## src/rtl/seg_hex595_scan_if.sv

```systemverilog
// -----------------------------------------------------------------------------
// seg_hex595_scan_if
// Purpose : Bundles the control inputs and the 74HC595 chain outputs of the
//           hex display scanner so they travel as one port.
// Signals : en         scan enable
//           data       4*DIGITS bits, nibble i = hex value of digit i
//           dp         DIGITS bits, decimal point per digit (1 = lit)
//           lz_blank   1 = suppress leading zeros
//           hex_clk    595 shift clock
//           hex_dat    595 serial data
//           hex_str    595 storage strobe
//           frame_done one-cycle pulse after the last digit's hold
// Modports: master drives the controls and observes the chain (user side),
//           slave is the scanner itself.
// -----------------------------------------------------------------------------
interface seg_hex595_scan_if #(
    parameter int DIGITS = 4
);
    logic                en;
    logic [4*DIGITS-1:0] data;
    logic [DIGITS-1:0]   dp;
    logic                lz_blank;
    logic                hex_clk;
    logic                hex_dat;
    logic                hex_str;
    logic                frame_done;

    modport master (
        output en, data, dp, lz_blank,
        input  hex_clk, hex_dat, hex_str, frame_done
    );

    modport slave (
        input  en, data, dp, lz_blank,
        output hex_clk, hex_dat, hex_str, frame_done
    );
endinterface

```

## src/rtl/seg_hex595_scan.sv

```systemverilog
// -----------------------------------------------------------------------------
// seg_hex595_scan
// Purpose : Drives a multiplexed hex 7-segment display through a 74HC595
//           chain. For each digit a 16-bit word {segment byte, select byte}
//           is shifted out MSB first, latched with a strobe and then held for
//           a refresh interval. Supports per-digit decimal points, leading-zero
//           suppression, segment/select polarity and a frame-done pulse.
// Ports   : sys_clk  system clock
//           sys_rst  asynchronous reset, active high
//           bus      seg_hex595_scan_if.slave (controls in, 595 chain out)
// Params  : DIGITS          digits scanned, 1..8
//           CLK_DIV         sys_clk cycles per hex_clk phase (>= 1)
//           REFRESH_DIV     sys_clk hold cycles after each strobe (>= 1)
//           SEG_ACTIVE_LOW  1: segment byte inverted before shifting
//           DIG_ACTIVE_LOW  1: select byte inverted before shifting
// -----------------------------------------------------------------------------
module seg_hex595_scan #(
    parameter int DIGITS         = 4,
    parameter int CLK_DIV        = 2,
    parameter int REFRESH_DIV    = 1000,
    parameter bit SEG_ACTIVE_LOW = 1'b1,
    parameter bit DIG_ACTIVE_LOW = 1'b1
) (
    input  logic              sys_clk,
    input  logic              sys_rst,
    seg_hex595_scan_if.slave  bus
);

    localparam int DIG_W   = (DIGITS > 1) ? $clog2(DIGITS) : 1;
    localparam int CNT_MAX = (CLK_DIV > REFRESH_DIV) ? CLK_DIV : REFRESH_DIV;
    localparam int CNT_W   = (CNT_MAX > 1) ? $clog2(CNT_MAX) : 1;

    localparam logic [CNT_W-1:0] PHASE_LAST = CNT_W'(CLK_DIV - 1);
    localparam logic [CNT_W-1:0] HOLD_LAST  = CNT_W'(REFRESH_DIV - 1);
    localparam logic [DIG_W-1:0] DIGIT_LAST = DIG_W'(DIGITS - 1);

    typedef enum logic [2:0] {
        S_IDLE,
        S_LOAD,
        S_SHIFT_LO,
        S_SHIFT_HI,
        S_STROBE,
        S_HOLD
    } state_t;

    // Segment pattern {g,f,e,d,c,b,a} for one hex nibble.
    function automatic logic [6:0] hex_font(input logic [3:0] nib);
        logic [6:0] seg;
        seg = 7'h00;
        unique case (nib)
            4'h0: seg = 7'h3F;
            4'h1: seg = 7'h06;
            4'h2: seg = 7'h5B;
            4'h3: seg = 7'h4F;
            4'h4: seg = 7'h66;
            4'h5: seg = 7'h6D;
            4'h6: seg = 7'h7D;
            4'h7: seg = 7'h07;
            4'h8: seg = 7'h7F;
            4'h9: seg = 7'h6F;
            4'hA: seg = 7'h77;
            4'hB: seg = 7'h7C;
            4'hC: seg = 7'h39;
            4'hD: seg = 7'h5E;
            4'hE: seg = 7'h79;
            4'hF: seg = 7'h71;
            default: seg = 7'h00;
        endcase
        return seg;
    endfunction

    // State and datapath registers
    state_t              r_state;
    logic [CNT_W-1:0]    r_cnt;
    logic [3:0]          r_bit;
    logic [DIG_W-1:0]    r_digit;
    logic [15:0]         r_word;
    logic                r_stop;

    // Frame snapshot of the display inputs
    logic [4*DIGITS-1:0] r_snap_data;
    logic [DIGITS-1:0]   r_snap_dp;
    logic                r_snap_lz;

    // Registered 595 outputs
    logic                r_hex_clk;
    logic                r_hex_dat;
    logic                r_hex_str;
    logic                r_frame_done;

    // Next-state values
    state_t              w_state_nxt;
    logic [CNT_W-1:0]    w_cnt_nxt;
    logic [3:0]          w_bit_nxt;
    logic [DIG_W-1:0]    w_digit_nxt;
    logic [15:0]         w_word_nxt;
    logic                w_stop_nxt;
    logic                w_hex_clk_nxt;
    logic                w_hex_dat_nxt;
    logic                w_hex_str_nxt;
    logic                w_frame_done_nxt;

    // Word construction
    logic [4*DIGITS-1:0] w_f_data;
    logic [DIGITS-1:0]   w_f_dp;
    logic                w_f_lz;
    logic [DIGITS-1:0]   w_sup;
    logic [3:0]          w_nib;
    logic [7:0]          w_seg;
    logic [7:0]          w_sel;
    logic [15:0]         w_load_word;
    logic                w_phase_end;
    logic                w_hold_end;
    logic                w_continue;

    // Digit 0 is loaded in the same cycle the snapshot is taken, so it reads
    // the live inputs; every later digit of the frame reads the snapshot.
    assign w_f_data = (r_digit == '0) ? bus.data     : r_snap_data;
    assign w_f_dp   = (r_digit == '0) ? bus.dp       : r_snap_dp;
    assign w_f_lz   = (r_digit == '0) ? bus.lz_blank : r_snap_lz;

    // Leading-zero run from the top digit down; digit 0 is never part of it
    // and a lit decimal point breaks the run.
    always_comb begin
        logic run;
        w_sup = '0;
        run   = w_f_lz;
        for (int i = DIGITS - 1; i >= 1; i--) begin
            run      = run && (w_f_data[4*i +: 4] == 4'h0) && !w_f_dp[i];
            w_sup[i] = run;
        end
    end

    assign w_nib = w_f_data[{r_digit, 2'b00} +: 4];

    always_comb begin
        logic [7:0] seg_raw;
        logic [7:0] sel_raw;
        seg_raw = w_sup[r_digit] ? 8'h00 : {w_f_dp[r_digit], hex_font(w_nib)};
        // Only the current digit's select bit is set; bits >= DIGITS stay 0.
        sel_raw = 8'h01 << r_digit;
        w_seg   = SEG_ACTIVE_LOW ? ~seg_raw : seg_raw;
        w_sel   = DIG_ACTIVE_LOW ? ~sel_raw : sel_raw;
    end

    assign w_load_word = {w_seg, w_sel};
    assign w_phase_end = (r_cnt == PHASE_LAST);
    assign w_hold_end  = (r_cnt == HOLD_LAST);
    // Once en has been seen low during a digit, the scan stops after its hold
    // even if en comes back before the hold ends.
    assign w_continue  = bus.en && !r_stop;

    always_comb begin
        // NOTE: every variable gets a default before the case, so no path
        // leaves one unassigned and no latch is inferred.
        w_state_nxt      = r_state;
        w_cnt_nxt        = r_cnt + 1'b1;
        w_bit_nxt        = r_bit;
        w_digit_nxt      = r_digit;
        w_word_nxt       = r_word;
        w_stop_nxt       = r_stop | ~bus.en;
        w_frame_done_nxt = 1'b0;

        unique case (r_state)
            S_IDLE: begin
                w_cnt_nxt   = '0;
                w_stop_nxt  = 1'b0;
                w_digit_nxt = '0;
                if (bus.en) begin
                    w_state_nxt = S_LOAD;
                end
            end
            S_LOAD: begin
                w_cnt_nxt   = '0;
                w_bit_nxt   = 4'd0;
                w_word_nxt  = w_load_word;
                w_state_nxt = S_SHIFT_LO;
            end
            S_SHIFT_LO: begin
                if (w_phase_end) begin
                    w_cnt_nxt   = '0;
                    w_state_nxt = S_SHIFT_HI;
                end
            end
            S_SHIFT_HI: begin
                if (w_phase_end) begin
                    w_cnt_nxt = '0;
                    if (r_bit == 4'd15) begin
                        w_state_nxt = S_STROBE;
                    end else begin
                        w_bit_nxt   = r_bit + 4'd1;
                        w_word_nxt  = {r_word[14:0], 1'b0};
                        w_state_nxt = S_SHIFT_LO;
                    end
                end
            end
            S_STROBE: begin
                if (w_phase_end) begin
                    w_cnt_nxt   = '0;
                    w_state_nxt = S_HOLD;
                end
            end
            S_HOLD: begin
                if (w_hold_end) begin
                    w_cnt_nxt = '0;
                    if (r_digit == DIGIT_LAST) begin
                        w_frame_done_nxt = 1'b1;
                        w_digit_nxt      = '0;
                        w_state_nxt      = w_continue ? S_LOAD : S_IDLE;
                    end else if (w_continue) begin
                        w_digit_nxt = r_digit + 1'b1;
                        w_state_nxt = S_LOAD;
                    end else begin
                        w_digit_nxt = '0;
                        w_state_nxt = S_IDLE;
                    end
                end
            end
            default: begin
                w_cnt_nxt   = '0;
                w_state_nxt = S_IDLE;
            end
        endcase

        // Outputs are decoded from the next state and registered, so the 595
        // lines come straight off flops and change in step with the state.
        w_hex_clk_nxt = (w_state_nxt == S_SHIFT_HI);
        w_hex_str_nxt = (w_state_nxt == S_STROBE);
        w_hex_dat_nxt = ((w_state_nxt == S_SHIFT_LO) || (w_state_nxt == S_SHIFT_HI))
                        ? w_word_nxt[15] : 1'b0;
    end

    // NOTE: sequential state uses non-blocking assignments only, so every
    // register samples the pre-edge values regardless of statement order.
    always_ff @(posedge sys_clk or posedge sys_rst) begin
        if (sys_rst) begin
            r_state      <= S_IDLE;
            r_cnt        <= '0;
            r_bit        <= 4'd0;
            r_digit      <= '0;
            r_word       <= 16'h0000;
            r_stop       <= 1'b0;
            r_hex_clk    <= 1'b0;
            r_hex_dat    <= 1'b0;
            r_hex_str    <= 1'b0;
            r_frame_done <= 1'b0;
        end else begin
            r_state      <= w_state_nxt;
            r_cnt        <= w_cnt_nxt;
            r_bit        <= w_bit_nxt;
            r_digit      <= w_digit_nxt;
            r_word       <= w_word_nxt;
            r_stop       <= w_stop_nxt;
            r_hex_clk    <= w_hex_clk_nxt;
            r_hex_dat    <= w_hex_dat_nxt;
            r_hex_str    <= w_hex_str_nxt;
            r_frame_done <= w_frame_done_nxt;
        end
    end

    // NOTE: the snapshot is always written before it is read (digit 0 uses
    // the live inputs), so its reset only keeps the power-up state tidy.
    always_ff @(posedge sys_clk or posedge sys_rst) begin
        if (sys_rst) begin
            r_snap_data <= '0;
            r_snap_dp   <= '0;
            r_snap_lz   <= 1'b0;
        end else if ((r_state == S_LOAD) && (r_digit == '0)) begin
            r_snap_data <= bus.data;
            r_snap_dp   <= bus.dp;
            r_snap_lz   <= bus.lz_blank;
        end
    end

    assign bus.hex_clk    = r_hex_clk;
    assign bus.hex_dat    = r_hex_dat;
    assign bus.hex_str    = r_hex_str;
    assign bus.frame_done = r_frame_done;

endmodule

```

## src/flat_wrapper.sv

```systemverilog
// flat-port wrapper written by rule: the top's interface ports become plain ports
module seg_hex595_scan_flat 
#(
    parameter int DIGITS         = 4,
    parameter int CLK_DIV        = 2,
    parameter int REFRESH_DIV    = 1000,
    parameter bit SEG_ACTIVE_LOW = 1'b1,
    parameter bit DIG_ACTIVE_LOW = 1'b1
)
  (sys_clk, sys_rst, bus_en, bus_data, bus_dp, bus_lz_blank, bus_hex_clk, bus_hex_dat, bus_hex_str, bus_frame_done);
  seg_hex595_scan_if #(.DIGITS(DIGITS)) bus_i ();
  input  logic sys_clk;
  input  logic sys_rst;
  input wire logic [$bits(bus_i.en)-1:0] bus_en;
  input wire logic [$bits(bus_i.data)-1:0] bus_data;
  input wire logic [$bits(bus_i.dp)-1:0] bus_dp;
  input wire logic [$bits(bus_i.lz_blank)-1:0] bus_lz_blank;
  output wire logic [$bits(bus_i.hex_clk)-1:0] bus_hex_clk;
  output wire logic [$bits(bus_i.hex_dat)-1:0] bus_hex_dat;
  output wire logic [$bits(bus_i.hex_str)-1:0] bus_hex_str;
  output wire logic [$bits(bus_i.frame_done)-1:0] bus_frame_done;
  assign bus_i.en = bus_en;
  assign bus_i.data = bus_data;
  assign bus_i.dp = bus_dp;
  assign bus_i.lz_blank = bus_lz_blank;
  assign bus_hex_clk = bus_i.hex_clk;
  assign bus_hex_dat = bus_i.hex_dat;
  assign bus_hex_str = bus_i.hex_str;
  assign bus_frame_done = bus_i.frame_done;
  seg_hex595_scan #(.DIGITS(DIGITS), .CLK_DIV(CLK_DIV), .REFRESH_DIV(REFRESH_DIV), .SEG_ACTIVE_LOW(SEG_ACTIVE_LOW), .DIG_ACTIVE_LOW(DIG_ACTIVE_LOW)) u_core (.sys_clk(sys_clk), .sys_rst(sys_rst), .bus(bus_i));
endmodule
```

## config.mk

```make
export PLATFORM = ihp-sg13g2
export DESIGN_NAME = seg_hex595_scan_flat
export DESIGN_NICKNAME = d
export VERILOG_FILES = /design/src/rtl/seg_hex595_scan_if.sv /design/src/rtl/seg_hex595_scan.sv /design/src/flat_wrapper.sv
export SDC_FILE = /design/constraint.sdc
export NUM_CORES = 1
export LEC_CHECK = 0
export BUFFER_PORTS_ARGS = -buffer_cell sg13g2_buf_4
export CAP_MARGIN = 20
export CORE_MARGIN = 20
export CORE_UTILIZATION = 40
export DETAILED_ROUTE_END_ITERATION = 16
export SKIP_CTS_REPAIR_TIMING = 1
export SLEW_MARGIN = 20
export SYNTH_ARGS = -nofsm -noshare
export SYNTH_HDL_FRONTEND = slang
export SYNTH_SLANG_ARGS = --single-unit
```

## constraint.sdc

```tcl
create_clock -name sys_clk -period 1.6 [get_ports sys_clk]
set_input_delay 0.24 -clock sys_clk [delete_from_list [all_inputs] [get_ports sys_clk]]
set_output_delay 0.24 -clock sys_clk [all_outputs]
set_load 0.02 [all_outputs]
```

# Yosys cells after proc, flatten, opt, wreduce, memory -nomap -nowiden
# Memories as Yosys holds them, arrays and structs flattened.
# Cells that the tools add are included.
# word_totals
regBits,61
rom_bits,112
in_bits,24
output_inout_bits,4
wordCells,97
n_memories,1
# op_classes
addsub,3
n_lt_le_gt_ge,1
eq_ne,15
shift,2
mux,34
bitwise_logic,4
reduce_logical,23
# memory_table
name,words,width,rd,rd_ports_with_merged_regs,write_ports,line_no,text
(name not given),16,7,1,0,0,seg_hex595_scan.sv:50,unique case (nib)
# op_table
op,n
$mux 16,3
$pmux 16 s2,1
$mux 10,2
$pmux 10 s2,1
$mux 3,6
$pmux 3 s6,1
$not 8->8,2
$shiftx 16x5->4,1
$eq 3x2->1 const B,4
$logic_not 4->1,3
$mux 4,3
$add 10x1->10 const B,1
$eq 10x1->1 const B,1
$eq 10x10->1 const B,1
$eq 3x3->1 const B,3
$mux 1,9
$logic_and 1x1->1,8
$mux 8,1
$pmux 4 s2,1
$shl 1x2->8 const A,1
$mux 2,3
$add 4x1->4 const B,1
$bmux 1 s2,2
$eq 4x4->1 const B,1
other kinds (17),22

# Depth between registers and ports, before layout
# Gate-level depths: netlist of the first run.
# logic_depth
word_depth,15
ltp_mapped,9
ltp_nobuf,6

# Worst setup path before layout of the first run
# No wires, ideal clock.
# synth_timing
path_type,reg2reg
startpoint,register u_core.r_state[2]
endpoint,register u_core.r_snap_data[12]
setup_ps,122
arrival_ps,1085
required_time_ps,1478
setup_slack_ps,394
stages_incl_launch_ff,9
path_buffers,3
period_less_slack_ps,1206
cell_sequence,dfrbpq_1 inv_1 nand2_1 or2_1 buf_1 nor3_1 buf_2 buf_2 mux2_1
# synth_between
elab_chain_len,2
# synth_rtl
element,line_no,text
"start, declared",seg_hex595_scan.sv:73,state_t r_state;
"start signal, assigned",seg_hex595_scan.sv:248,r_state <= w_state_nxt;
$eq 3x1->1,seg_hex595_scan.sv:268,end else if ((r_state == S_LOAD) && (r_digit == '0)) begin
$logic_and 1x1->1,seg_hex595_scan.sv:268,
"end signal, assigned",seg_hex595_scan.sv:269,r_snap_data <= bus.data;
"end, declared",seg_hex595_scan.sv:81,logic [4*DIGITS-1:0] r_snap_data;
# Every way passes these cells.
# A chain may end at the register's enable or synchronous reset.

# Worst setup path after layout of the first run
# layout_timing
startpoint,register u_core.r_state[2]
endpoint,register u_core.r_snap_lz
# layout_between
elab_chain_len,2
# layout_rtl
element,line_no,text
$eq 3x1->1,seg_hex595_scan.sv:268,
$logic_and 1x1->1,seg_hex595_scan.sv:268,
"end signal, assigned",seg_hex595_scan.sv:271,r_snap_lz <= bus.lz_blank;
"end, declared",seg_hex595_scan.sv:83,logic r_snap_lz;
# Every way passes these cells.

==> results.sh, run 1 <==
export IMPL_r2r_end="u_core.r_snap_lz"
export IMPL_multi_input_area_sq_mm=0.002166
export IMPL_viasPerCell=6.438
export IMPL_synth_largest_area_cell="dfrbpq_1"
export IMPL_synth_commonest_cells="dfrbpq_1, nor2_1, mux2_1"
export IMPL_syn_avg_cell_area_sq_um=18.48
export IMPL_drc_errors=0
export IMPL_reg2regPathDepth=6
export IMPL_final_setup_tns_ns=0
export IMPL_required_ns=1.72
export IMPL_drv_slew=0
export IMPL_synth_seq_cells=56
export IMPL_dp_hpwl_um=6598
export IMPL_clk_pin_slew_ns=0.05
export IMPL_grt_pass1_vias=2331
export IMPL_total_power_mw=2.408
export IMPL_grt_pass1_wl_um=14160
export IMPL_areaGrowthSynthToFinish_pct=11.40
export IMPL_clock_latency_ns=0.24
export IMPL_rows=29
export IMPL_synth_cells=279
export IMPL_leakage_nw=443.1
export IMPL_worstHoldPathType="in2reg"
export IMPL_nets=355
export IMPL_ant_nets=0
export IMPL_drv_fanout=0
export IMPL_rrSetupSlack_ns=0.22
export IMPL_fillers=735
export IMPL_hold_start="bus_en"
export IMPL_synthDistinctLibCells=31
export IMPL_holdPathEnd="u_core.r_stop"
export IMPL_finalCritPeriodShare_pct=85.98
export IMPL_finalWirelength_um=8416
export IMPL_crit_type="reg2reg"
export IMPL_slowest_stage="nor3_1"
export IMPL_synth_warnings=1
export IMPL_cp_end_kind="register"
export IMPL_synth_top_cells_by_area="dfrbpq_1, mux2_1, nor2_1, mux4_1, o21ai_1"
export IMPL_finalSetupViolCount=0
export IMPL_dp_cells=320
export IMPL_grt_max_degree=9
export IMPL_synth_net_count=303
export IMPL_worstPathMaxFanout=8
export IMPL_final_hold_viol_count=0
export IMPL_vdd_ir_drop_max_v=0.004146
export IMPL_die_area_sq_mm=0.02357
export IMPL_antenna_cells=0
export IMPL_post_route_util_pct=46.24
export IMPL_regToRegStartpoint="u_core.r_state[2]"
export IMPL_yosys_area_top_type_share_pct=53.22
export IMPL_num_io_pins=28
export IMPL_worst_pin_slew_ns=0.2745
export IMPL_die_w_um=153.5
export IMPL_numCtsBuffers=9
export IMPL_cts_root_buf="buf_4"
export IMPL_critPathBufInv=2
export IMPL_cts_buffer_depth=2
export IMPL_worstPathCellList="inv_1 -> nand2_1 -> or2_1 -> nor3_1 -> buf_2 -> mux2_1"
export IMPL_ff_latch_area_sq_mm=0.002743
export IMPL_htree_levels=3
export IMPL_clock_sinks=56
export IMPL_gp_congestion=0.4862
export IMPL_tapCellCount=0
export IMPL_cp_start_kind="register"
export IMPL_critPathArrivalTime_ns=1.50
export IMPL_p_per_area_mw_per_mm2=419.3
export IMPL_drtPass1Iterations=4
export IMPL_grt_overflow=0
export IMPL_maxCapViolCount=0
export IMPL_fin_skew_ns=0.007119
export IMPL_vias=2118
export IMPL_syn_area_sq_mm=0.005155
export IMPL_track_usage_pct=5.200
export IMPL_core_region_area_sq_mm=0.01242
export IMPL_yosys_cell_count_top_type="dfrbpq_1"
export IMPL_finish_instance_area_sq_mm=0.005743
export IMPL_drive_above_1_share_pct=13.37
export IMPL_max_stage_delay_ns=0.25
export IMPL_slew_headroom_pct=89.05
export IMPL_drt_iter0_drc=98
export IMPL_status="finished clean"
export IMPL_port_buffers=27
export IMPL_die_h_um=153.5
export IMPL_wl_per_cell_um=25.58
export IMPL_cts_tree="built"
export IMPL_max_freq_mhz=726.9
export IMPL_rsz0062_at_grt="no"
export IMPL_crit_family="simple AND/OR/NAND/NOR gates"
export IMPL_fin_cells=329
export IMPL_min_period_ns=1.376
export IMPL_seq_area_frac_synth_pct=53.22
export IMPL_min_path_cells=2
export IMPL_placed_area_sq_mm=0.005612
export IMPL_ys_flop_type="dfrbpq_1"
export IMPL_initial_core_util_pct=41.51
export IMPL_grt_antenna_before_repair=0
## metrics by stage
stage / hold WS (ns) / setup WS, ns
final: 0.1538 / 0.2244
after global routing: 0.1457 / 0.1296
after CTS: 0.1464 / 0.2234
after detailed placement: 0.2848 / 0.2487
after global placement: 0.2790 / 0.2419
after floorplan: 0.2685 / 0.1707
## layer usage
layer / part of all wire [%] / global-route usage [%] / vias to the layer above / routed length (um)
Metal5: 0 / 0 / - / 0
Metal4: 0.68 / 0 / 0 / 57
Metal3: 45 / 8.434 / 20 / 3799
Metal2: 54 / 12.89 / 977 / 4559
Metal1: - / - / 1121 / -
## cell usage in the layout (no fill, tap or decap)
master / n
nor2b_1: 6
xor2_1: 7
nor2_2: 1
nor3_2: 1
nor2_1: 29
nand2_1: 19
a221oi_1: 6
a22oi_1: 6
mux4_1: 5
inv_1: 17
nand4_1: 5
nor4_1: 3
buf_4: 36
a21o_1: 2
and4_1: 3
and3_1: 3
and2_1: 6
nand3_1: 9
xnor2_1: 5
or2_1: 4
a21oi_1: 15
nor4_2: 1
o21ai_1: 18
dfrbpq_1: 56
buf_2: 4
nor3_1: 7
nor2b_2: 1
mux2_1: 20
nand3b_1: 3
buf_1: 25
nand2b_1: 6
## sequential cells by signal, indices dropped and copies added, names as in the netlist
register	flops
u_core.r_state	3
u_core.r_digit	2
u_core.r_stop	1
u_core.r_snap_dp	3
u_core.bus.hex_clk	1
u_core.bus.frame_done	1
u_core.bus.hex_str	1
u_core.bus.hex_dat	1
u_core.r_bit	4
u_core.r_word	16
u_core.r_snap_lz	1
u_core.r_snap_data	12
u_core.r_cnt	10
## worst reg2reg max path: stages, from the launching register on
cell,delay [ns]
dfrbpq_1,0.24
inv_1,0.08
nand2_1,0.09
or2_1,0.19
nor3_1,0.25
buf_2,0.22
mux2_1,0.18
## cell type report
class                           instances  area share [%]
Multi-Input combinational cell        191           37.73
Timing Repair Buffer                   56           10.62
Clock buffer                            9           2.275
Sequential cell                        56           47.77
Inverter                               17           1.611
## power breakdown
| part | internal, mW | switching [mW] |
|---|---|---|
| sequential | 1.85 | 0 |
| combinational | 0.0313 | 0.0246 |
| clock | 0.208 | 0.297 |
| total | 2.09 | 0.321 |
## how the worst max path moves through the flow
| stage | startpoint | end | slack (ns) | depth (start not counted) |
|---|---|---|---|---|
| after CTS | u_core.r_state[2] | u_core.r_snap_lz | 0.22 | 6 |
| after floorplan | sys_rst | u_core.bus.frame_done | 0.17 | 1 |
| after global routing | u_core.r_state[2] | u_core.r_snap_data[8] | 0.13 | 6 |
| final | u_core.r_state[2] | u_core.r_snap_lz | 0.22 | 6 |
| after detailed placement | u_core.r_state[2] | u_core.r_snap_data[11] | 0.25 | 6 |
| after global placement | u_core.r_state[2] | u_core.r_snap_data[10] | 0.24 | 6 |
## logic make-up (layout without fill, tap and decap cells)
group           count (synthesis)  after routing  share of synthesized area [%]
simple gates                  107            107                          18.66
flops                          56             56                          53.22
compound gates                 47             47                          9.253
buf+inv                        32             82                          4.752
mux                            25             25                          10.74
xor+xnor                       12             12                          3.379
(Power assumes the default switching activity.)
==> inputs of run 2 (changes only) <==
CORE_ASPECT_RATIO = 0.8   (was default)
clock period = 1.1 ns   (was 1.6 ns; I/O delays follow)
==> run 2 against run 1 <==
The run now ends with setup timing unresolved. Via count grew 8.3%. Sequential share of layout area decreased by 5.2 points. Cell count rose by 20%. Sequential power is 45% higher. Critical path type unchanged.
==> results.sh, run 2 (synthesis gave the netlist of run 1 again) <==
export IMPL_ant_nets=0
export IMPL_dp_hpwl_um=6839
export IMPL_clock_sinks=56
export IMPL_max_stage_delay_ns=0.19
export IMPL_cp_end_kind="register"
export IMPL_num_io_pins=28
export IMPL_regMostFlops="u_core.r_word"
export IMPL_multi_input_area_sq_mm=0.002203
export IMPL_required_ns=1.20
export IMPL_vdd_ir_drop_max_v=0.01031
export IMPL_grt_overflow=0
export IMPL_slowest_stage="dfrbpq_2"
export IMPL_setup_slack_ns=-0.1892
export IMPL_tapCellCount=0
export IMPL_rows=26
export IMPL_drv_slew=0
export IMPL_critPathArrivalTime_ns=1.39
export IMPL_use_metal3_pct=8.763
export IMPL_clock_latency_ns=0.23
export IMPL_largest_reg_flops=16
export IMPL_total_power_mw=3.575
export IMPL_min_period_ns=1.289
export IMPL_die_h_um=141.5
export IMPL_finalCritPeriodShare_pct=117.2
export IMPL_drc_errors=0
export IMPL_max_freq_mhz=775.7
export IMPL_vias=2294
export IMPL_crit_top_cell="buf_2"
export IMPL_drv_fanout=0
export IMPL_nets=414
export IMPL_maxCapViolCount=0
export IMPL_die_area_sq_mm=0.02363
export IMPL_use_metal2_pct=12.02
export IMPL_htree_levels=3
export IMPL_cts_buffer_depth=2
export IMPL_preCtsSetupSlack_ns=-0.1275
export IMPL_final_common_cell="buf_1"
export IMPL_worstHoldPathType="in2reg"
export IMPL_ff_latch_area_sq_mm=0.002758
export IMPL_rsz0062_at_grt="yes"
export IMPL_placed_area_sq_mm=0.006040
export IMPL_worst_pin_slew_ns=0.2270
export IMPL_final_hold_viol_count=0
export IMPL_wl_per_cell_um=22.69
export IMPL_finalSetupViolCount=31
export IMPL_grt_antenna_before_repair=0
export IMPL_grt_pass1_vias=2385
export IMPL_metal4_usage_pct=0
export IMPL_post_route_util_pct=52.01
export IMPL_finish_instance_area_sq_mm=0.006477
export IMPL_numCtsBuffers=9
export IMPL_fin_skew_ns=0.005365
export IMPL_clk_pin_slew_ns=0.05
export IMPL_cp_start_kind="register"
export IMPL_slew_headroom_pct=90.95
export IMPL_worstPathMaxFanout=7
export IMPL_grt_pass1_wl_um=13990
export IMPL_viasPerCell=5.808
export IMPL_fillers=729
export IMPL_port_buffers=27
export IMPL_drt_iter0_drc=80
export IMPL_track_usage_pct=5.093
export IMPL_cts_root_buf="buf_4"
export IMPL_grt_max_degree=9
export IMPL_gp_congestion=0.5013
export IMPL_drive_above_1_share_pct=21.77
export IMPL_leakage_nw=407.5
export IMPL_antenna_cells=0
export IMPL_layout_common_cells="buf_1, dfrbpq_1, buf_4, nor2_1, mux2_1"
export IMPL_reg_top3="u_core.r_word x16, u_core.r_snap_data x12, u_core.r_cnt x10"
export IMPL_p_per_area_mw_per_mm2=551.9
export IMPL_drtPass1Iterations=4
export IMPL_core_region_area_sq_mm=0.01245
export IMPL_violations="setup timing"
export IMPL_finalWirelength_um=8963
export IMPL_busiest_layer="Metal2"
export IMPL_initial_core_util_pct=41.39
export IMPL_die_w_um=166.9
export IMPL_worstPathCellList="nor4_2 -> nand4_1 -> buf_2 -> nor3_2 -> buf_2 -> buf_8 -> buf_1 -> a21oi_1 -> o21ai_1"
export IMPL_crit_type="reg2reg"
export IMPL_areaGrowthSynthToFinish_pct=25.66
export IMPL_status="complete, but fails checks"
export IMPL_cts_tree="built"
## run 2: cell types whose count changed in the layout (fill, tap and decap cells not counted), moves of 4 or more
cell	before	now
buf_2	4	15
buf_4	36	40
buf_8	0	7
dfrbpq_2	0	8
dfrbpq_1	56	48
buf_1	25	68
## run 2: critical path, delay by kind of cell (launching register included)
family / cells / cell delay, ns
flip-flops: 1 / 0.19
AND/OR/NAND/NOR: 3 / 0.44
AO/OA/AOI/OAI: 2 / 0.12
buffers and inverters: 4 / 0.40
## run 2: routing by layer
layer	vias up	routed length, um
Metal5	-	0
Metal2	1035	4767
Metal1	1246	-
Metal4	0	63
Metal3	13	4132
## run 2: worst paths after layout
check,startpoint,to,slack [ns],depth (start not counted)
max,u_core.r_cnt[2],u_core.r_word[8],-0.19,9
min,bus_dp[1],u_core.r_snap_dp[1],0.09,3
max reg2reg,u_core.r_cnt[2],u_core.r_word[8],-0.19,9
min reg2reg,u_core.r_bit[3],u_core.r_bit[3],0.30,2
max in group asynchronous,sys_rst,u_core.r_word[11],0.56,4
min in group asynchronous,sys_rst,u_core.r_snap_dp[2],0.17,2
## run 2: final cells by class
| type | count | area share (%) |
|---|---|---|
| Timing Repair Buffer | 115 | 19.13 |
| Multi-Input combinational cell | 191 | 34.01 |
| Inverter | 17 | 1.485 |
| Sequential cell | 56 | 42.58 |
| Clock buffer | 16 | 2.801 |
## run 2: per-stage QoR
| stage | std cells | setup TNS (ns) | hold slack (ns) |
|---|---|---|---|
| floorplan | 279 | -0.1589 | 0.2371 |
| global placement | 365 | -1.020 | 0.2791 |
| finish | 395 | -2.988 | 0.09334 |
| CTS | 381 | -2.773 | 0.06890 |
| global route | 395 | -5.769 | 0.06474 |
| detailed placement | 365 | -2.379 | 0.2874 |
## run 2: power breakdown
group / internal, mW / total (mW) / switching [mW]
combinational: 0.0492 / 0.0859 / 0.0366
clock: 0.373 / 0.801 / 0.428
sequential: 2.69 / 2.69 / 0
total: 3.11 / 3.58 / 0.464
==> inputs of run 3 (changes only) <==
ABC_AREA = 1   (was default)
clock period = 1.3 ns   (was 1.1 ns; I/O delays follow)
==> run 3 against run 2 <==
The run now ends clean. Die area is 3.4% higher. Design area is 4.4% lower. Utilization is 3.4 points lower. Wire length is 5.5% higher. Largest cell class unchanged.
==> results.sh, run 3 <==
export IMPL_status="finished clean"
export IMPL_drv_fanout=0
export IMPL_syn_area_sq_mm=0.005392
export IMPL_vias=2628
export IMPL_track_usage_pct=5.483
export IMPL_synth_commonest_cells="nand2_1, dfrbpq_1, nor2_1"
export IMPL_fin_cells=435
export IMPL_fin_skew_ns=0.01148
export IMPL_grt_max_degree=9
export IMPL_cts_buffer_depth=2
export IMPL_numCtsBuffers=9
export IMPL_grt_pass1_wl_um=15320
export IMPL_num_io_pins=28
export IMPL_areaGrowthSynthToFinish_pct=14.87
export IMPL_maxCapViolCount=0
export IMPL_p_per_area_mw_per_mm2=492.6
export IMPL_slew_headroom_pct=90.60
export IMPL_finish_instance_area_sq_mm=0.006194
export IMPL_synth_seq_cells=56
export IMPL_synth_warnings=1
export IMPL_required_ns=1.43
export IMPL_initial_core_util_pct=42.34
export IMPL_reg2regPathDepth=12
export IMPL_cp_end_kind="register"
export IMPL_rows=26
export IMPL_reg_top3="u_core.r_word x16, u_core.r_snap_data x12, u_core.r_cnt x10"
export IMPL_dp_cells=419
export IMPL_min_period_ns=1.218
export IMPL_clock_sinks=56
export IMPL_worstPathMaxFanout=6
export IMPL_nets=461
export IMPL_finalCritPeriodShare_pct=93.66
export IMPL_drc_errors=0
export IMPL_finalWirelength_um=9452
export IMPL_synthDistinctLibCells=28
export IMPL_max_freq_mhz=821.3
export IMPL_htree_levels=3
export IMPL_worst_pin_slew_ns=0.2358
export IMPL_syn_avg_cell_area_sq_um=14.69
export IMPL_placed_area_sq_mm=0.005940
export IMPL_multi_input_area_sq_mm=0.002313
export IMPL_drv_slew=0
export IMPL_synth_cells=367
export IMPL_worstHoldPathType="in2reg"
export IMPL_dp_hpwl_um=7447
export IMPL_vdd_ir_drop_max_v=0.009328
export IMPL_holdWs_ns=0.1300
export IMPL_ff_latch_area_sq_mm=0.002752
export IMPL_ys_flop_type="dfrbpq_1"
export IMPL_seq_area_frac_synth_pct=50.88
export IMPL_crit_type="reg2reg"
export IMPL_final_hold_viol_count=0
export IMPL_synthSimpleGateAreaFrac_pct=29.48
export IMPL_synth_compound_area_share_pct=10.16
export IMPL_viasPerCell=6.041
export IMPL_gp_congestion=0.5237
export IMPL_cp_start_kind="register"
export IMPL_synth_largest_area_cell="dfrbpq_1"
export IMPL_fillers=786
export IMPL_yosys_area_top_type_share_pct=50.88
export IMPL_critPathArrivalTime_ns=1.35
export IMPL_regMostFlops="u_core.r_word"
export IMPL_die_area_sq_mm=0.02443
export IMPL_synth_net_count=391
export IMPL_min_path_cells=2
export IMPL_layout_common_cells="nand2_1, nor2_1, dfrbpq_1, inv_1, buf_4"
export IMPL_synth_top_cells_by_area="dfrbpq_1, nand2_1, nor2_1, a21oi_1, nand3_1"
export IMPL_grt_antenna_before_repair=0
export IMPL_synth_xor_area_share_pct=0.2692
export IMPL_antenna_cells=0
export IMPL_clk_pin_slew_ns=0.05
export IMPL_wl_per_cell_um=21.73
export IMPL_core_region_area_sq_mm=0.01274
export IMPL_grt_pass1_vias=2640
export IMPL_leakage_nw=433.3
export IMPL_synth_comb_area_leader="simple AND/OR/NAND/NOR gates"
export IMPL_die_w_um=169.8
export IMPL_drt_iter0_drc=122
export IMPL_cts_tree="built"
export IMPL_finalSetupViolCount=0
export IMPL_synthMuxAreaShare_pct=2.355
export IMPL_final_common_cell="nand2_1"
export IMPL_grt_overflow=0
export IMPL_drive_above_1_share_pct=19.31
export IMPL_yosys_cell_count_top_type="nand2_1"
export IMPL_clock_latency_ns=0.24
export IMPL_port_buffers=27
export IMPL_tapCellCount=0
export IMPL_cts_root_buf="buf_4"
export IMPL_rsz0062_at_grt="yes"
export IMPL_largest_reg_flops=16
export IMPL_drtPass1Iterations=4
export IMPL_die_h_um=143.9
export IMPL_ant_nets=0
[run 3: cell types whose count changed in the layout (fill, tap and decap cells not counted), moves of 12 or more]
cell / previous run / this run
buf_1: 68 / 30
nand2_1: 18 / 54
nor2_1: 27 / 52
inv_1: 15 / 37
nand3_1: 9 / 25
a21oi_1: 13 / 26
mux2_1: 20 / 7
nand2_2: 1 / 13
[run 3: report_power, final]
part	internal (mW)	switching, mW
clock network	0.256	0.354
logic	0.0706	0.0737
registers	2.29	0.00985
total	2.61	0.437
[run 3: kinds of logic after synthesis]
kind of cell,after synthesis
flops,56
compound gates,57
mux,7
simple gates,192
buf+inv,54
xor+xnor,1
[run 3: layer usage]
metal	wire (um)	global-route usage, %	vias to the layer above	part of all wire, %
Metal5	0	0	-	0
Metal4	231	0.1553	0	2.4
Metal3	4697	9.658	55	50
Metal2	4523	12.48	1187	48
Metal1	-	-	1386	-
[run 3: layout make-up]
type / count / share of cell area [%]
flip-flops and latches: 56 / 44.43
multi-input cells: 257 / 37.35
repair buffers: 67 / 11.63
inverters: 46 / 4.482
clock buffers: 9 / 2.109
[run 3: stage by stage]
stage / total power [mW] / utilization [%] / setup slack, ns / setup TNS (ns)
global route: 3.132 / 48.63 / -0.02879 / -0.09531
floorplan: 2.394 / - / 0.1723 / 0
global placement: 2.464 / 46.64 / 0.06911 / 0
finish: 3.051 / 48.63 / 0.08236 / 0
CTS: 3.068 / 47.66 / -0.001922 / -0.001922
detailed placement: 2.465 / 46.64 / 0.01810 / 0
[run 3: path summary, 6_finish.rpt]
kind | from | endpoint | slack [ns]
worst max-delay path | u_core.r_digit[0] | u_core.r_word[11] | 0.08
worst min-delay path | bus_en | u_core.r_stop | 0.13
worst max register to register | u_core.r_digit[0] | u_core.r_word[11] | 0.08
worst min register to register | u_core.r_cnt[0] | u_core.r_cnt[0] | 0.28
max in group asynchronous | sys_rst | u_core.bus.hex_dat | 0.71
min in group asynchronous | sys_rst | u_core.r_snap_data[7] | 0.17
[run 3: critical path, stage by stage, from the launching register on]
cell and delay (ns):
dfrbpq_2 0.22, buf_4 0.12, nor2_2 0.06, nand2_1 0.04, o21ai_1 0.06, nor2_2 0.15
inv_2 0.10, nor3_1 0.13, nor2_1 0.06, nand2_1 0.04, nand2_1 0.05, nand2_1 0.04
nand2_1 0.04
